**src/rtl/bist_if.sv**
```systemverilog
// Control/status bundle between the BIST sequencer and the test controller / BIST datapath.
// The abort signal exists only when BIST_ABORT_EN is defined.
interface bist_if #(
  parameter int unsigned SIG_W = 16,
  parameter int unsigned CNT_W = 8
);
  logic             start;
  logic [SIG_W-1:0] sig;
`ifdef BIST_ABORT_EN
  logic             abort;
`endif
  logic             lfsr_load;
  logic             lfsr_en;
  logic             misr_clr;
  logic             misr_en;
  logic             running;
  logic             bist_end;
  logic             bist_pass;
  logic [CNT_W-1:0] pattern_cnt;

  modport master (
    output start, sig,
`ifdef BIST_ABORT_EN
    output abort,
`endif
    input  lfsr_load, lfsr_en, misr_clr, misr_en, running, bist_end, bist_pass, pattern_cnt
  );

  modport slave (
    input  start, sig,
`ifdef BIST_ABORT_EN
    input  abort,
`endif
    output lfsr_load, lfsr_en, misr_clr, misr_en, running, bist_end, bist_pass, pattern_cnt
  );
endinterface

```
**src/rtl/bist_sequencer.sv**
```systemverilog
// BIST sequencer: seed load, pattern run, pipeline flush, signature compare, pass/fail report.
// Optional BIST_ABORT_EN adds an abort input that jumps any active run straight to DONE.
module bist_sequencer #(
  parameter int unsigned      N_PATTERNS = 200,
  parameter int unsigned      CNT_W      = 8,
  parameter int unsigned      SETTLE     = 2,
  parameter int unsigned      SIG_W      = 16,
  parameter logic [SIG_W-1:0] GOLDEN_SIG = 16'hA5C3
) (
  input logic   clk,
  input logic   reset,
  bist_if.slave bus
);

  localparam int unsigned      FL_W     = (SETTLE > 1) ? $clog2(SETTLE) : 1;
  localparam int unsigned      FL_LAST  = (SETTLE > 0) ? SETTLE - 1 : 0;
  localparam logic [CNT_W-1:0] CNT_LAST = CNT_W'(N_PATTERNS - 1);
  localparam logic [CNT_W-1:0] CNT_MAX  = CNT_W'(N_PATTERNS);

  typedef enum logic [2:0] {
    S_IDLE    = 3'd0,
    S_INIT    = 3'd1,
    S_RUN     = 3'd2,
    S_FLUSH   = 3'd3,
    S_COMPARE = 3'd4,
    S_DONE    = 3'd5
  } state_t;

  state_t           state_q, state_nxt;
  logic             start_q;
  logic             edge_c;
  logic             abort_c;
  logic [CNT_W-1:0] cnt_q;
  logic [FL_W-1:0]  fl_q;
  logic             pass_q;
  logic             lfsr_load_q, lfsr_en_q, misr_clr_q, misr_en_q, running_q, end_q;
  logic             lfsr_load_d, lfsr_en_d, misr_clr_d, misr_en_d, running_d, end_d;

  assign edge_c = bus.start & ~start_q;

`ifdef BIST_ABORT_EN
  assign abort_c = bus.abort;
`else
  assign abort_c = 1'b0;
`endif

  // State register plus Moore strobes registered from the next state (same timing as decoding state_q)
  always_ff @(posedge clk) begin
    if (reset) begin
      state_q     <= S_IDLE;
      start_q     <= 1'b0;
      lfsr_load_q <= 1'b0;
      lfsr_en_q   <= 1'b0;
      misr_clr_q  <= 1'b0;
      misr_en_q   <= 1'b0;
      running_q   <= 1'b0;
      end_q       <= 1'b0;
    end else begin
      state_q     <= state_nxt;
      start_q     <= bus.start;
      lfsr_load_q <= lfsr_load_d;
      lfsr_en_q   <= lfsr_en_d;
      misr_clr_q  <= misr_clr_d;
      misr_en_q   <= misr_en_d;
      running_q   <= running_d;
      end_q       <= end_d;
    end
  end

  // Next-state logic and strobe decode of the next state
  always_comb begin
    state_nxt   = state_q;
    lfsr_load_d = 1'b0;
    lfsr_en_d   = 1'b0;
    misr_clr_d  = 1'b0;
    misr_en_d   = 1'b0;
    running_d   = 1'b0;
    end_d       = 1'b0;

    case (state_q)
      S_IDLE:    if (edge_c) state_nxt = S_INIT;
      S_INIT:    state_nxt = S_RUN;
      S_RUN:     if (cnt_q == CNT_LAST) state_nxt = (SETTLE == 0) ? S_COMPARE : S_FLUSH;
      S_FLUSH:   if (fl_q == FL_W'(FL_LAST)) state_nxt = S_COMPARE;
      S_COMPARE: state_nxt = S_DONE;
      S_DONE:    if (edge_c) state_nxt = S_INIT;
      default:   state_nxt = S_IDLE;
    endcase

    if (abort_c && (state_q inside {S_INIT, S_RUN, S_FLUSH, S_COMPARE}))
      state_nxt = S_DONE;

    case (state_nxt)
      S_INIT:    begin lfsr_load_d = 1'b1; misr_clr_d = 1'b1; running_d = 1'b1; end
      S_RUN:     begin lfsr_en_d = 1'b1; misr_en_d = 1'b1; running_d = 1'b1; end
      S_FLUSH:   begin misr_en_d = 1'b1; running_d = 1'b1; end
      S_COMPARE: running_d = 1'b1;
      S_DONE:    end_d = 1'b1;
      default:   ;
    endcase
  end

  // Pattern count, flush count and verdict; an aborting RUN cycle still counts its applied pattern
  always_ff @(posedge clk) begin
    if (reset) begin
      cnt_q  <= '0;
      fl_q   <= '0;
      pass_q <= 1'b0;
    end else begin
      fl_q <= (state_q == S_FLUSH) ? fl_q + FL_W'(1) : '0;
      case (state_q)
        S_INIT: begin
          cnt_q  <= '0;
          pass_q <= 1'b0;
        end
        S_RUN:     if (cnt_q != CNT_MAX) cnt_q <= cnt_q + CNT_W'(1);
        S_COMPARE: pass_q <= (bus.sig == GOLDEN_SIG) && !abort_c;
        default:   ;
      endcase
      if (abort_c && (state_q inside {S_INIT, S_RUN, S_FLUSH, S_COMPARE}))
        pass_q <= 1'b0;
    end
  end

  assign bus.lfsr_load   = lfsr_load_q;
  assign bus.lfsr_en     = lfsr_en_q;
  assign bus.misr_clr    = misr_clr_q;
  assign bus.misr_en     = misr_en_q;
  assign bus.running     = running_q;
  assign bus.bist_end    = end_q;
  assign bus.bist_pass   = pass_q;
  assign bus.pattern_cnt = cnt_q;

endmodule
```
**src/flat_wrapper.sv**
```systemverilog
// flat-port wrapper written by rule: the top's interface ports become plain ports
module bist_sequencer_flat 
#(
  parameter int unsigned      N_PATTERNS = 200,
  parameter int unsigned      CNT_W      = 8,
  parameter int unsigned      SETTLE     = 2,
  parameter int unsigned      SIG_W      = 16,
  parameter logic [SIG_W-1:0] GOLDEN_SIG = 16'hA5C3
)
  (clk, reset, bus_start, bus_sig, bus_lfsr_load, bus_lfsr_en, bus_misr_clr, bus_misr_en, bus_running, bus_bist_end, bus_bist_pass, bus_pattern_cnt);
  bist_if #(.SIG_W(SIG_W), .CNT_W(CNT_W)) bus_i ();
  input logic clk;
  input logic reset;
  input wire logic [$bits(bus_i.start)-1:0] bus_start;
  input wire logic [$bits(bus_i.sig)-1:0] bus_sig;
  output wire logic [$bits(bus_i.lfsr_load)-1:0] bus_lfsr_load;
  output wire logic [$bits(bus_i.lfsr_en)-1:0] bus_lfsr_en;
  output wire logic [$bits(bus_i.misr_clr)-1:0] bus_misr_clr;
  output wire logic [$bits(bus_i.misr_en)-1:0] bus_misr_en;
  output wire logic [$bits(bus_i.running)-1:0] bus_running;
  output wire logic [$bits(bus_i.bist_end)-1:0] bus_bist_end;
  output wire logic [$bits(bus_i.bist_pass)-1:0] bus_bist_pass;
  output wire logic [$bits(bus_i.pattern_cnt)-1:0] bus_pattern_cnt;
  assign bus_i.start = bus_start;
  assign bus_i.sig = bus_sig;
  assign bus_lfsr_load = bus_i.lfsr_load;
  assign bus_lfsr_en = bus_i.lfsr_en;
  assign bus_misr_clr = bus_i.misr_clr;
  assign bus_misr_en = bus_i.misr_en;
  assign bus_running = bus_i.running;
  assign bus_bist_end = bus_i.bist_end;
  assign bus_bist_pass = bus_i.bist_pass;
  assign bus_pattern_cnt = bus_i.pattern_cnt;
  bist_sequencer #(.N_PATTERNS(N_PATTERNS), .CNT_W(CNT_W), .SETTLE(SETTLE), .SIG_W(SIG_W), .GOLDEN_SIG(GOLDEN_SIG)) u_core (.clk(clk), .reset(reset), .bus(bus_i));
endmodule
```
**config.mk**
```make
export PLATFORM = asap7
export DESIGN_NAME = bist_sequencer_flat
export DESIGN_NICKNAME = d
export VERILOG_FILES = /design/src/rtl/bist_if.sv /design/src/rtl/bist_sequencer.sv /design/src/flat_wrapper.sv
export SDC_FILE = /design/constraint.sdc
export NUM_CORES = 1
export LEC_CHECK = 0
export BUFFER_PORTS_ARGS = -buffer_cell BUFx2_ASAP7_75t_R
export CAP_MARGIN = 20
export CORE_MARGIN = 1
export CORE_UTILIZATION = 57
export CORNER = TC
export CTS_BUF_LIST = BUFx8_ASAP7_75t_R
export CTS_CLUSTER_SIZE = 8
export DETAILED_ROUTE_END_ITERATION = 8
export HOLD_SLACK_MARGIN = 2.0
export PLACE_DENSITY = 0.88
export SYNTH_ARGS = -nofsm -noshare
export SYNTH_HDL_FRONTEND = slang
export SYNTH_SLANG_ARGS = --single-unit
```
**constraint.sdc**
```tcl
# times in ps, capacitances in fF
create_clock -name clk -period 360 [get_ports clk]
set_input_delay 36 -clock clk [delete_from_list [all_inputs] [get_ports clk]]
set_output_delay 36 -clock clk [all_outputs]
set_load 5 [all_outputs]
```
==> metrics.yaml, run 1 <==
p_int_mw: 0.109
grt_max_degree: 11
yosysUniqueCellTypes: 31
synth.top_cell.area_share_pct: 39.3
crit_type: "reg -> reg"
syn_area_per_cell_um2: 0.125
setup-tns-final_ps: 0
detail_route.vias_per_cell: 5.71
antenna_cells: 0
cts_tree: "done"
top_usage_layer: "M2"
synth_area_leaders: "DFFHQNx1 39%, INVx1 6.2%, AND4x1 5.3%, AND2x2 5.2%, AND3x1 3.9%"
hold-path-cell-count: 2
design_area_um2: 17.0
regToRegSetupSlack_ps: 110
yosysWarnings: 1
routedWlPerCell_um: 1.35
synthCells: 107
worstMarginPinSlew_ps: 99.4
clock_sinks: 18
fin_skew_ps: 1.93
drc: 0
min-delay-start: "reset"
hold_viol_final: 0
grt_pass1_vias: 1000
coreArea_um2: 22.1
slew_headroom_pct: 68.9
cts_setup_buffers: 0
syn-cell-area_um2: 13.4
initial_utilization_pct: 60.6
start_kind: "register"
switching_power_mw: 0.0319
rows: 17
r2r-start: "u_core.state_q[1]$_SDFF_PP0_"
fp.dieArea_um2: 46.8
m2_length_um: 92
final_common_cell: "BUFx2"
syn_nets: 126
grt_pass1_wl_um: 396
gp_congestion: 0.522
fmax_ghz: 4.00
setup_slack_ps: 110
cts-buffers-inserted: 3
hold_buffers: 0
gr-usage-m2_pct: 12.7
cap_violations: 0
combPwrFrac_pct: 14.1
gr-usage-m3_pct: 11.8
finalMaxSlewViolations: 0
power_mw: 0.141
dp_cells: 171
drt_wl_total_um: 236
ctsResizeCount: 0
io_pins: 34
layout_common_cells: "33 x BUFx2, 19 x INVx1, 18 x DFFHQNx1, 8 x AND2x2, 7 x AND4x1"
critPathMaxFanout: 8
cts_root_buf: "BUFx8"
powerDensity_nw_per_um2: 8290
hold_path.class: "in -> reg"
pre_cts_ws_ps: 109
vias: 999
rsz0062_at_grt: "no"
dpl_cell_area_um2: 16.3
cp.arrival_ps: 283
area_delta_synth_final_pct: 27.5
drt_iter0_markers: 12
post-route-util_pct: 77.3
hold_ws_ps: 4.42
cp.required_ps: 393
cts.clk_slew.worst_paths_ps: 15
status: "complete, no violations"
ys_ff_latch: 18
p_leak_nw: 16.2
p_seq_share_pct: 45.7
fin_crit_sh_pct: 69.5
ant_nets: 0
synth_top_area_cell: "DFFHQNx1"
ir_drop_mv: 4.12
dp_hpwl_um: 192
post-route-min-period_ps: 250
fillers: 118
ys_seq_area_share_pct: 39.3
wl_m3_um: 109
gr-total-overflow: 0
use_m4_pct: 3.34
finalSetupViolCount: 0
worstRegToRegCells: 5
cts_buffer_depth: 2
fp.dieW_um: 6.84
end_kind: "register"
nets: 161
p_clk_share_pct: 40.2
drive_gt1_share_pct: 48.2
clkLatencyLatePin_ps: 44
grt_use_total_pct: 6.26
cts_max_level: 1
die-height_um: 6.84
fin_cells: 175
cp-startpoint: "u_core.state_q[1]$_SDFF_PP0_"
p_sw_share_pct: 22.6
wl_m4_um: 18
numPortBuffers: 33
firstDrtPassIters: 2
[cell type report]
type | instances | area [µm²] | area share [%]
multi-input cells | 62 | 6.47 | 38.0
flip-flops and latches | 18 | 5.25 | 30.8
repair buffers | 33 | 2.41 | 14.1
inverters | 24 | 1.22 | 7.19
well taps | 34 | 0.991 | 5.82
clock buffers | 4 | 0.700 | 4.11
[flip-flops by register name (all words and copies together), names as in the netlist]
register                flops
u_core.bus.bist_pass        1
u_core.bus.bist_end         1
u_core.start_q              1
u_core.bus.running          1
u_core.bus.lfsr_en          1
u_core.bus.misr_clr         1
u_core.bus.pattern_cnt      8
u_core.fl_q                 1
u_core.state_q              3
[worst paths after layout]
check                                                 to
hold / removal              u_core.state_q[2]$_SDFF_PP0_
hold reg to reg             u_core.state_q[2]$_SDFF_PP0_
setup / recovery  u_core.bus.pattern_cnt[5]$_SDFFE_PP0P_
setup reg to reg  u_core.bus.pattern_cnt[5]$_SDFFE_PP0P_
[power groups by stage]
stage | clock network (mW) | registers, mW | logic (mW)
finish | 0.0568 | 0.0646 | 0.0199
global route | 0.0589 | 0.0646 | 0.0208
CTS | 0.0567 | 0.0646 | 0.0200
detailed placement | 0 | 0.0664 | 0.0199
global placement | 0 | 0.0663 | 0.0196
floorplan | 0 | 0.0650 | 0.0165
[metal layers]
layer,share of wire [%],vias up
M7,0,-
M6,0,0
M5,6.4,0
M4,7.6,23
M3,46,55
M2,39,500
M1,-,421
[logic make-up after synthesis]
kind of cell	after synthesis	synth area share, %
and+or+nand+nor	43	31.0
xor gates and xnor gates	2	2.62
AOI/OAI and AO/OA	17	14.8
buffers and inverters	27	12.3
DFF	18	39.3
[worst max-delay path: stages, from the launching register on]
cell and delay (ps):
DFFHQNx1 93, INVx8 15, OR3x2 46, AO21x2 39
OAI21x1 16, AND3x2 28
[Yosys cell counts]
cell type  instances
INVx1             19
DFFHQNx1          18
AND2x2             8
AND4x1             7
AND3x1             6
AO21x1             4
NOR2x1             4
OR3x1              4
INVx2              3
OA211x2            3
OA21x2             3
OAI21x1            3
OR3x2              3
AND3x2             2
AND4x2             2
OR2x2              2
XNOR2x1            2
AND5x1             1
AO211x2            1
AO21x2             1
AOI211x1           1
AOI21x1            1
BUFx12f            1
BUFx2              1
BUFx3              1
INVx3              1
INVx8              1
NAND2x1            1
NOR3x1             1
OR4x1              1
OR4x2              1
(Power assumes the default switching activity.)
==> run 2: changes to the inputs <==
Settings changed: CORE_ASPECT_RATIO set to 0.6, CORE_UTILIZATION 57 to 47, PLACE_DENSITY 0.88 to 0.78.
Clock period 360 ps to 230 ps, I/O delays scaled along.
==> run 2 against run 1 <==
Effect of this change: cell area up 5.8%; cell count up 5.1%; via count up 9.1%; critical path type unchanged; non-clock buffer count up 14; sequential power up 54%; sequential cell count unchanged; largest cell class unchanged; routed wire length up 13%; first-iteration DRC count up 33%; register-to-register slack worse by 100 ps; worst setup slack worse by 100 ps.
==> metrics.yaml, run 2 (synthesis results as in run 1) <==
post-route-util_pct: 64.9  # -12 points
io_pins: 34  # unchanged
slew_headroom_pct: 82.2  # +13 points
fillers: 143  # +21%
finalSetupViolCount: 0  # unchanged
p_leak_nw: 18.7  # +16%
drive_gt1_share_pct: 53.2  # +5.0 points
fin_skew_ps: 1.25  # -0.685 ps
cp.required_ps: 263  # -130 ps
multi_input_area_um2: 6.47  # unchanged
cp.arrival_ps: 256  # -28 ps
grt_pass1_vias: 1036  # +3.6%
ir_drop_mv: 3.11  # -25%
gr-total-overflow: 0  # unchanged
crit_type: "reg -> reg"
fmax_ghz: 4.49  # +12%
gp_congestion: 0.480  # -8.0%
routedWlPerCell_um: 1.45  # +7.2%
rows: 15  # -2
drc: 0  # unchanged
fin_cells: 184  # +5.1%
regToRegSetupSlack_ps: 7  # -103 ps
ant_nets: 0  # unchanged
worstMarginPinSlew_ps: 56.9  # -42.4 ps
hold-path-cell-count: 2  # unchanged
largest_reg_flops: 8  # unchanged
initial_utilization_pct: 48.1  # -12 points
area_delta_synth_final_pct: 34.9
cts_max_level: 1  # unchanged
grt_max_degree: 10  # -1
drt_iter0_markers: 16  # +4
gr-usage-m3_pct: 11.3  # -0.46 points
pre_cts_ws_ps: 2.60  # -106 ps
setup_slack_ps: 7.06  # -103 ps
coreArea_um2: 27.8  # +26%
cts-buffers-inserted: 3  # unchanged
status: "complete, no violations"
drt_wl_total_um: 266  # +13%
end_kind: "register"
layout_common_cells: "34 x BUFx2, 19 x INVx1, 17 x DFFHQNx1, 12 x BUFx3, 8 x AND2x2"
use_m4_pct: 3.06  # -0.28 points
nets: 175  # +8.7%
grt_use_total_pct: 6.56  # +0.30 points
fin_crit_sh_pct: 96.9  # +27 points
wl_m3_um: 108  # -0.92%
dp_cells: 180  # +5.3%
vias: 1090  # +9.1%
wl_m4_um: 28  # +56%
start_kind: "register"
worstRegToRegCells: 5  # unchanged
power_mw: 0.209  # +48%
hold_path.class: "in -> reg"
worstHoldEndpoint: "u_core.start_q$_SDFF_PP0_"
rsz0062_at_grt: "no"
numPortBuffers: 33  # unchanged
cts_setup_buffers: 0  # unchanged
die-height_um: 6.13  # -10%
antenna_cells: 0  # unchanged
cap_violations: 0  # unchanged
critPathMaxFanout: 7  # -1
fp.dieW_um: 8.89  # +30%
final_common_cell: "BUFx2"
top_usage_layer: "M2"
clkLatencyLatePin_ps: 44  # about the same
cts_tree: "done"
firstDrtPassIters: 2  # unchanged
setup-tns-final_ps: 0  # unchanged
detail_route.vias_per_cell: 5.92  # +3.8%
dp_hpwl_um: 221  # +15%
finalMaxSlewViolations: 0  # unchanged
gr-usage-m2_pct: 13.6  # +0.96 points
cts.clk_slew.worst_paths_ps: 14  # about the same
powerDensity_nw_per_um2: 11600  # +40%
hold_viol_final: 0  # unchanged
cts_buffer_depth: 2  # unchanged
m2_length_um: 100  # +8.7%
seq_area_um2: 5.26  # +0.28%
cts_root_buf: "BUFx8"
r2r_end: "u_core.bus.pattern_cnt[7]$_SDFFE_PP0P_"
fp.dieArea_um2: 54.5  # +16%
post-route-min-period_ps: 223  # -27.3 ps
min-delay-start: "bus_start"
clock_sinks: 18  # unchanged
r2r-start: "u_core.state_q[0]$_SDFF_PP0_"
grt_pass1_wl_um: 435  # +9.8%
-- run 2: cell count changes in the layout (fill, tap and decap cells not counted), sizes merged --
| cell | previous run | this run |
|---|---|---|
| BUF | 37 | 50 |
-- run 2: per-stage QoR --
stage          area, µm²  hold slack (ps)
3_3_place_gp        17.4             39.2
3_5_place_dp        17.4             39.1
2_1_floorplan       13.4             17.7
5_1_grt             18.0             2.15
4_1_cts             18.0             2.72
6_report            18.0             2.45
-- run 2: per-layer routing --
metal,share of wire (%),vias to the layer above
M5,11,0
M4,11,28
M1,-,450
M6,0,0
M2,38,533
M7,0,-
M3,41,79
-- run 2: critical path, cell delays in order, from the launching register on --
cell and delay [ps]:
DFFHQNx2 74, NAND2x1 25, OR2x2 30, AO211x2 36, OR3x1 20, AND3x2 26
-- run 2: final cells by class --
cell class | count | share of cell area, %
multi-input combinational | 62 | 35.9
sequential | 18 | 29.2
timing repair buffer | 47 | 20.4
inverter | 24 | 6.79
tap | 30 | 4.85
clock buffer | 3 | 2.91
-- run 2: where the power goes --
| part | internal (mW) | switching, mW |
|---|---|---|
| Clock | 0.0444 | 0.0286 |
| Sequential | 0.0975 | 0.00179 |
| Combinational | 0.0177 | 0.0190 |
-- run 2: how the worst max path moves through the flow --
stage,startpoint,end,slack [ps],depth (start not counted)
6_report,u_core.state_q[0]$_SDFF_PP0_,u_core.bus.pattern_cnt[7]$_SDFFE_PP0P_,7,5
5_1_grt,u_core.state_q[0]$_SDFF_PP0_,u_core.bus.pattern_cnt[7]$_SDFFE_PP0P_,1,5
4_1_cts,u_core.state_q[0]$_SDFF_PP0_,u_core.bus.pattern_cnt[7]$_SDFFE_PP0P_,5,5
3_5_place_dp,u_core.state_q[0]$_SDFF_PP0_,u_core.bus.pattern_cnt[7]$_SDFFE_PP0P_,3,5
3_3_place_gp,u_core.state_q[0]$_SDFF_PP0_,u_core.bus.pattern_cnt[7]$_SDFFE_PP0P_,8,5
2_1_floorplan,u_core.bus.pattern_cnt[6]$_SDFFE_PP0P_,u_core.bus.misr_clr$_SDFF_PP0_,-2,5
-- run 2: what timing repair did --
| action | CTS | global route |
|---|---|---|
| endpoints found under the setup margin | 0 | 1 |
| hold buffers | 1 | 0 |
| gates resized for setup | 0 | 1 |
| endpoints found under the hold margin | 2 | 0 |
==> run 3: changes to the inputs <==
Settings changed: ABC_AREA set to 1, CORE_UTILIZATION 47 to 49, PLACE_DENSITY 0.78 to 0.79.
==> run 3 against run 2 <==
Effect of this change: first-iteration DRC count fell by 13%; sequential power rose by 6%; largest power group unchanged; via count rose by 8.2%; fmax fell by 1.2%; clock skew rose by 0.35 ps; worst setup slack got worse by 2.6 ps; clock power rose by 23%; clock-buffer cell count rose by 1; cell count rose by 15%; die area rose by 9.0%; largest cell class unchanged; critical endpoint is now u_core.bus.pattern_cnt[5]$_SDFFE_PP0P_; synthesized area rose by 17%; routed wire length rose by 16%.
==> metrics.yaml, run 3 <==
synthCells: 127  # +19%
end_kind: "register"
hold_viol_final: 0  # unchanged
die-height_um: 6.38  # +4.1%
regToRegSetupSlack_ps: 4  # -3 ps
syn_nets: 146  # +16%
initial_utilization_pct: 53.5  # +5.4 points
p_sw_share_pct: 29.5  # +5.9 points
cts_max_level: 1  # unchanged
fillers: 128  # -10%
area_delta_synth_final_pct: 37.6
path_buf_inv: 1  # +1
min-delay-start: "bus_start"
crit_type: "reg -> reg"
synth_flop_cell: "DFFHQNx1"
p_clk_share_pct: 31.5  # -3.4 points
ir_drop_mv: 4.22  # +36%
numPortBuffers: 33  # unchanged
finalSetupViolCount: 0  # unchanged
firstDrtPassIters: 2  # unchanged
cts_tree: "done"
power_mw: 0.284  # +36%
status: "complete, no violations"
combPwrFrac_pct: 31.5  # +14 points
clock_sinks: 18  # unchanged
syn-cell-area_um2: 15.7  # +17%
antenna_cells: 0  # unchanged
post-route-util_pct: 73.7  # +8.7 points
m2_length_um: 127  # +27%
fp.dieArea_um2: 59.4  # +9.0%
cp_top_family: "flip-flops"
fin_skew_ps: 1.60  # +0.348 ps
synth_area_leaders: "DFFHQNx1 33%, AOI21x1 8.2%, NAND2x1 7.8%, NAND3x1 7.2%, NOR2x1 6.7%"
yosysUniqueCellTypes: 28  # -9.7%
synth_comb_area_leader: "simple AND/OR/NAND/NOR gates"
grt_use_total_pct: 6.43  # -0.14 points
critPathMaxStageDelay_ps: 78  # +4 ps
hold-path-cell-count: 2  # unchanged
clkLatencyLatePin_ps: 44  # about the same
coreArea_um2: 29.3  # +5.5%
syn_area_per_cell_um2: 0.124  # -1.1%
nets: 201  # +15%
drc: 0  # unchanged
ys_async_sr_fraction_pct: 0  # unchanged
rows: 15  # unchanged
worstRegToRegCells: 6  # +1
r2r_end: "u_core.bus.pattern_cnt[5]$_SDFFE_PP0P_"
dp_cells: 202  # +12%
p_int_mw: 0.200  # +25%
synth_xor_area_share_pct: 1.12  # -1.5 points
yosysWarnings: 1  # unchanged
yosys-top-cells-count: "23 x INVx1, 18 x DFFHQNx1, 14 x NAND2x1"
drt_wl_total_um: 308  # +16%
slew_headroom_pct: 79.5  # -2.7 points
synth_top_area_cell: "DFFHQNx1"
grt_pass1_vias: 1150  # +11%
synth_compound_area_share_pct: 16.4  # +1.6 points
wl_m3_um: 135  # +25%
critPathMaxFanout: 6  # -1
io_pins: 34  # unchanged
cap_violations: 0  # unchanged
vias: 1179  # +8.2%
powerDensity_nw_per_um2: 13200  # +14%
gr-total-overflow: 0  # unchanged
routedWlPerCell_um: 1.46  # +0.97%
worstMarginPinSlew_ps: 65.5  # +8.62 ps
detail_route.vias_per_cell: 5.59  # -5.7%
p_leak_nw: 21.7  # +16%
fin_cells: 211  # +15%
gp_congestion: 0.490  # +2.0%
dp_hpwl_um: 254  # +15%
cp.required_ps: 262  # about the same
slowest_stage: "DFFHQNx2"
wl_m4_um: 38  # +36%
cts.clk_slew.worst_paths_ps: 15  # about the same
p_seq_share_pct: 36.9  # -11 points
fmax_ghz: 4.43  # -1.2%
hold_ws_ps: 4.82  # +2.36 ps
ys_ff_latch: 18  # unchanged
ant_nets: 0  # unchanged
drt_iter0_markers: 14  # -2
r2r-start: "u_core.state_q[2]$_SDFF_PP0_"
cts_buffer_depth: 2  # unchanged
start_kind: "register"
cts-buffers-inserted: 3  # unchanged
cts_root_buf: "BUFx8"
cp.arrival_ps: 258  # +2 ps
switching_power_mw: 0.0837  # +70%
grt_pass1_wl_um: 495  # +14%
synth.top_cell.area_share_pct: 33.5  # -5.8 points
hold_path.class: "in -> reg"
synth_adder_area_share_pct: 0  # unchanged
fin_crit_sh_pct: 98.1  # +1.1 points
post-route-min-period_ps: 226  # +2.64 ps
ys_seq_area_share_pct: 33.5  # -5.8 points
yosysMostFrequentCell: "INVx1"
layout_common_cells: "34 x BUFx2, 22 x INVx1, 16 x DFFHQNx1, 15 x BUFx3, 14 x NAND2x1"
synth_simple_gate_area_share_pct: 36.1  # +5.1 points
fp.dieW_um: 9.30  # +4.7%
drive_gt1_share_pct: 44.8  # -8.5 points
worstHoldEndpoint: "u_core.start_q$_SDFF_PP0_"
grt_max_degree: 11  # +1
largest_reg_flops: 8  # unchanged
final_common_cell: "BUFx2"
crit_chain: "NAND3x2, INVx4, OAI21x1, AOI21x1, XOR2x1, NOR2x2"
finalMaxSlewViolations: 0  # unchanged
## run 3: layout make-up
type	instances	area [µm²]	share of cell area (%)
clock buffers	4	0.700	3.24
well taps	30	0.875	4.05
inverters	29	1.55	7.16
repair buffers	54	4.52	20.9
multi-input cells	76	8.68	40.2
flip-flops and latches	18	5.28	24.4
## run 3: cell families (layout without fill, tap and decap cells)
kind of cell / Yosys count / in the layout
AOI/OAI and AO/OA: 22 / 22
and+or+nand+nor: 53 / 53
xor gates and xnor gates: 1 / 1
buffers and inverters: 33 / 87
DFF: 18 / 18
## run 3: stage by stage
step,instance area [µm²],setup slack (ps),setup TNS [ps]
finish,21.6,4.41,0
global route,21.6,-2.17,-2.17
CTS,20.8,0.957,0
detailed placement,20.0,1.53,0
global placement,20.0,3.18,0
floorplan,15.7,-3.61,-3.61
## run 3: power by group through the flow
stage / sequential (mW) / clock [mW] / combinational [mW]
2_1_floorplan: 0.109 / 0 / 0.0563
3_3_place_gp: 0.108 / 0 / 0.0800
3_5_place_dp: 0.108 / 0 / 0.0807
4_1_cts: 0.105 / 0.0909 / 0.0812
5_1_grt: 0.105 / 0.0931 / 0.0932
6_report: 0.105 / 0.0896 / 0.0895
## run 3: timing repair
item	in CTS	in global routing
setup buffers	0	4
hold buffers	1	0
endpoints found under the hold margin	4	0
gates resized for setup	0	7
setup endpoints to repair	0	5
## run 3: worst max-delay path by stage
stage                                       from                                      to  slack (ps)  cells after the start
global route        u_core.state_q[2]$_SDFF_PP0_  u_core.bus.pattern_cnt[5]$_SDFFE_PP0P_          -2                      6
global placement    u_core.state_q[0]$_SDFF_PP0_           u_core.bus.lfsr_en$_SDFF_PP0_           3                      6
detailed placement  u_core.state_q[0]$_SDFF_PP0_          u_core.bus.misr_clr$_SDFF_PP0_           2                      8
CTS                 u_core.state_q[0]$_SDFF_PP0_           u_core.bus.running$_SDFF_PP0_           1                      7
floorplan           u_core.state_q[0]$_SDFF_PP0_  u_core.bus.pattern_cnt[3]$_SDFFE_PP0P_          -4                      7
finish              u_core.state_q[2]$_SDFF_PP0_  u_core.bus.pattern_cnt[5]$_SDFFE_PP0P_           4                      6
## run 3: layer usage
metal / track usage [%] / part of all wire (%)
M3: 11.8 / 44
M4: 3.29 / 12
M7: 0 / 0
M6: 0 / 0
M5: 1.16 / 1.9
M2: 15.2 / 41
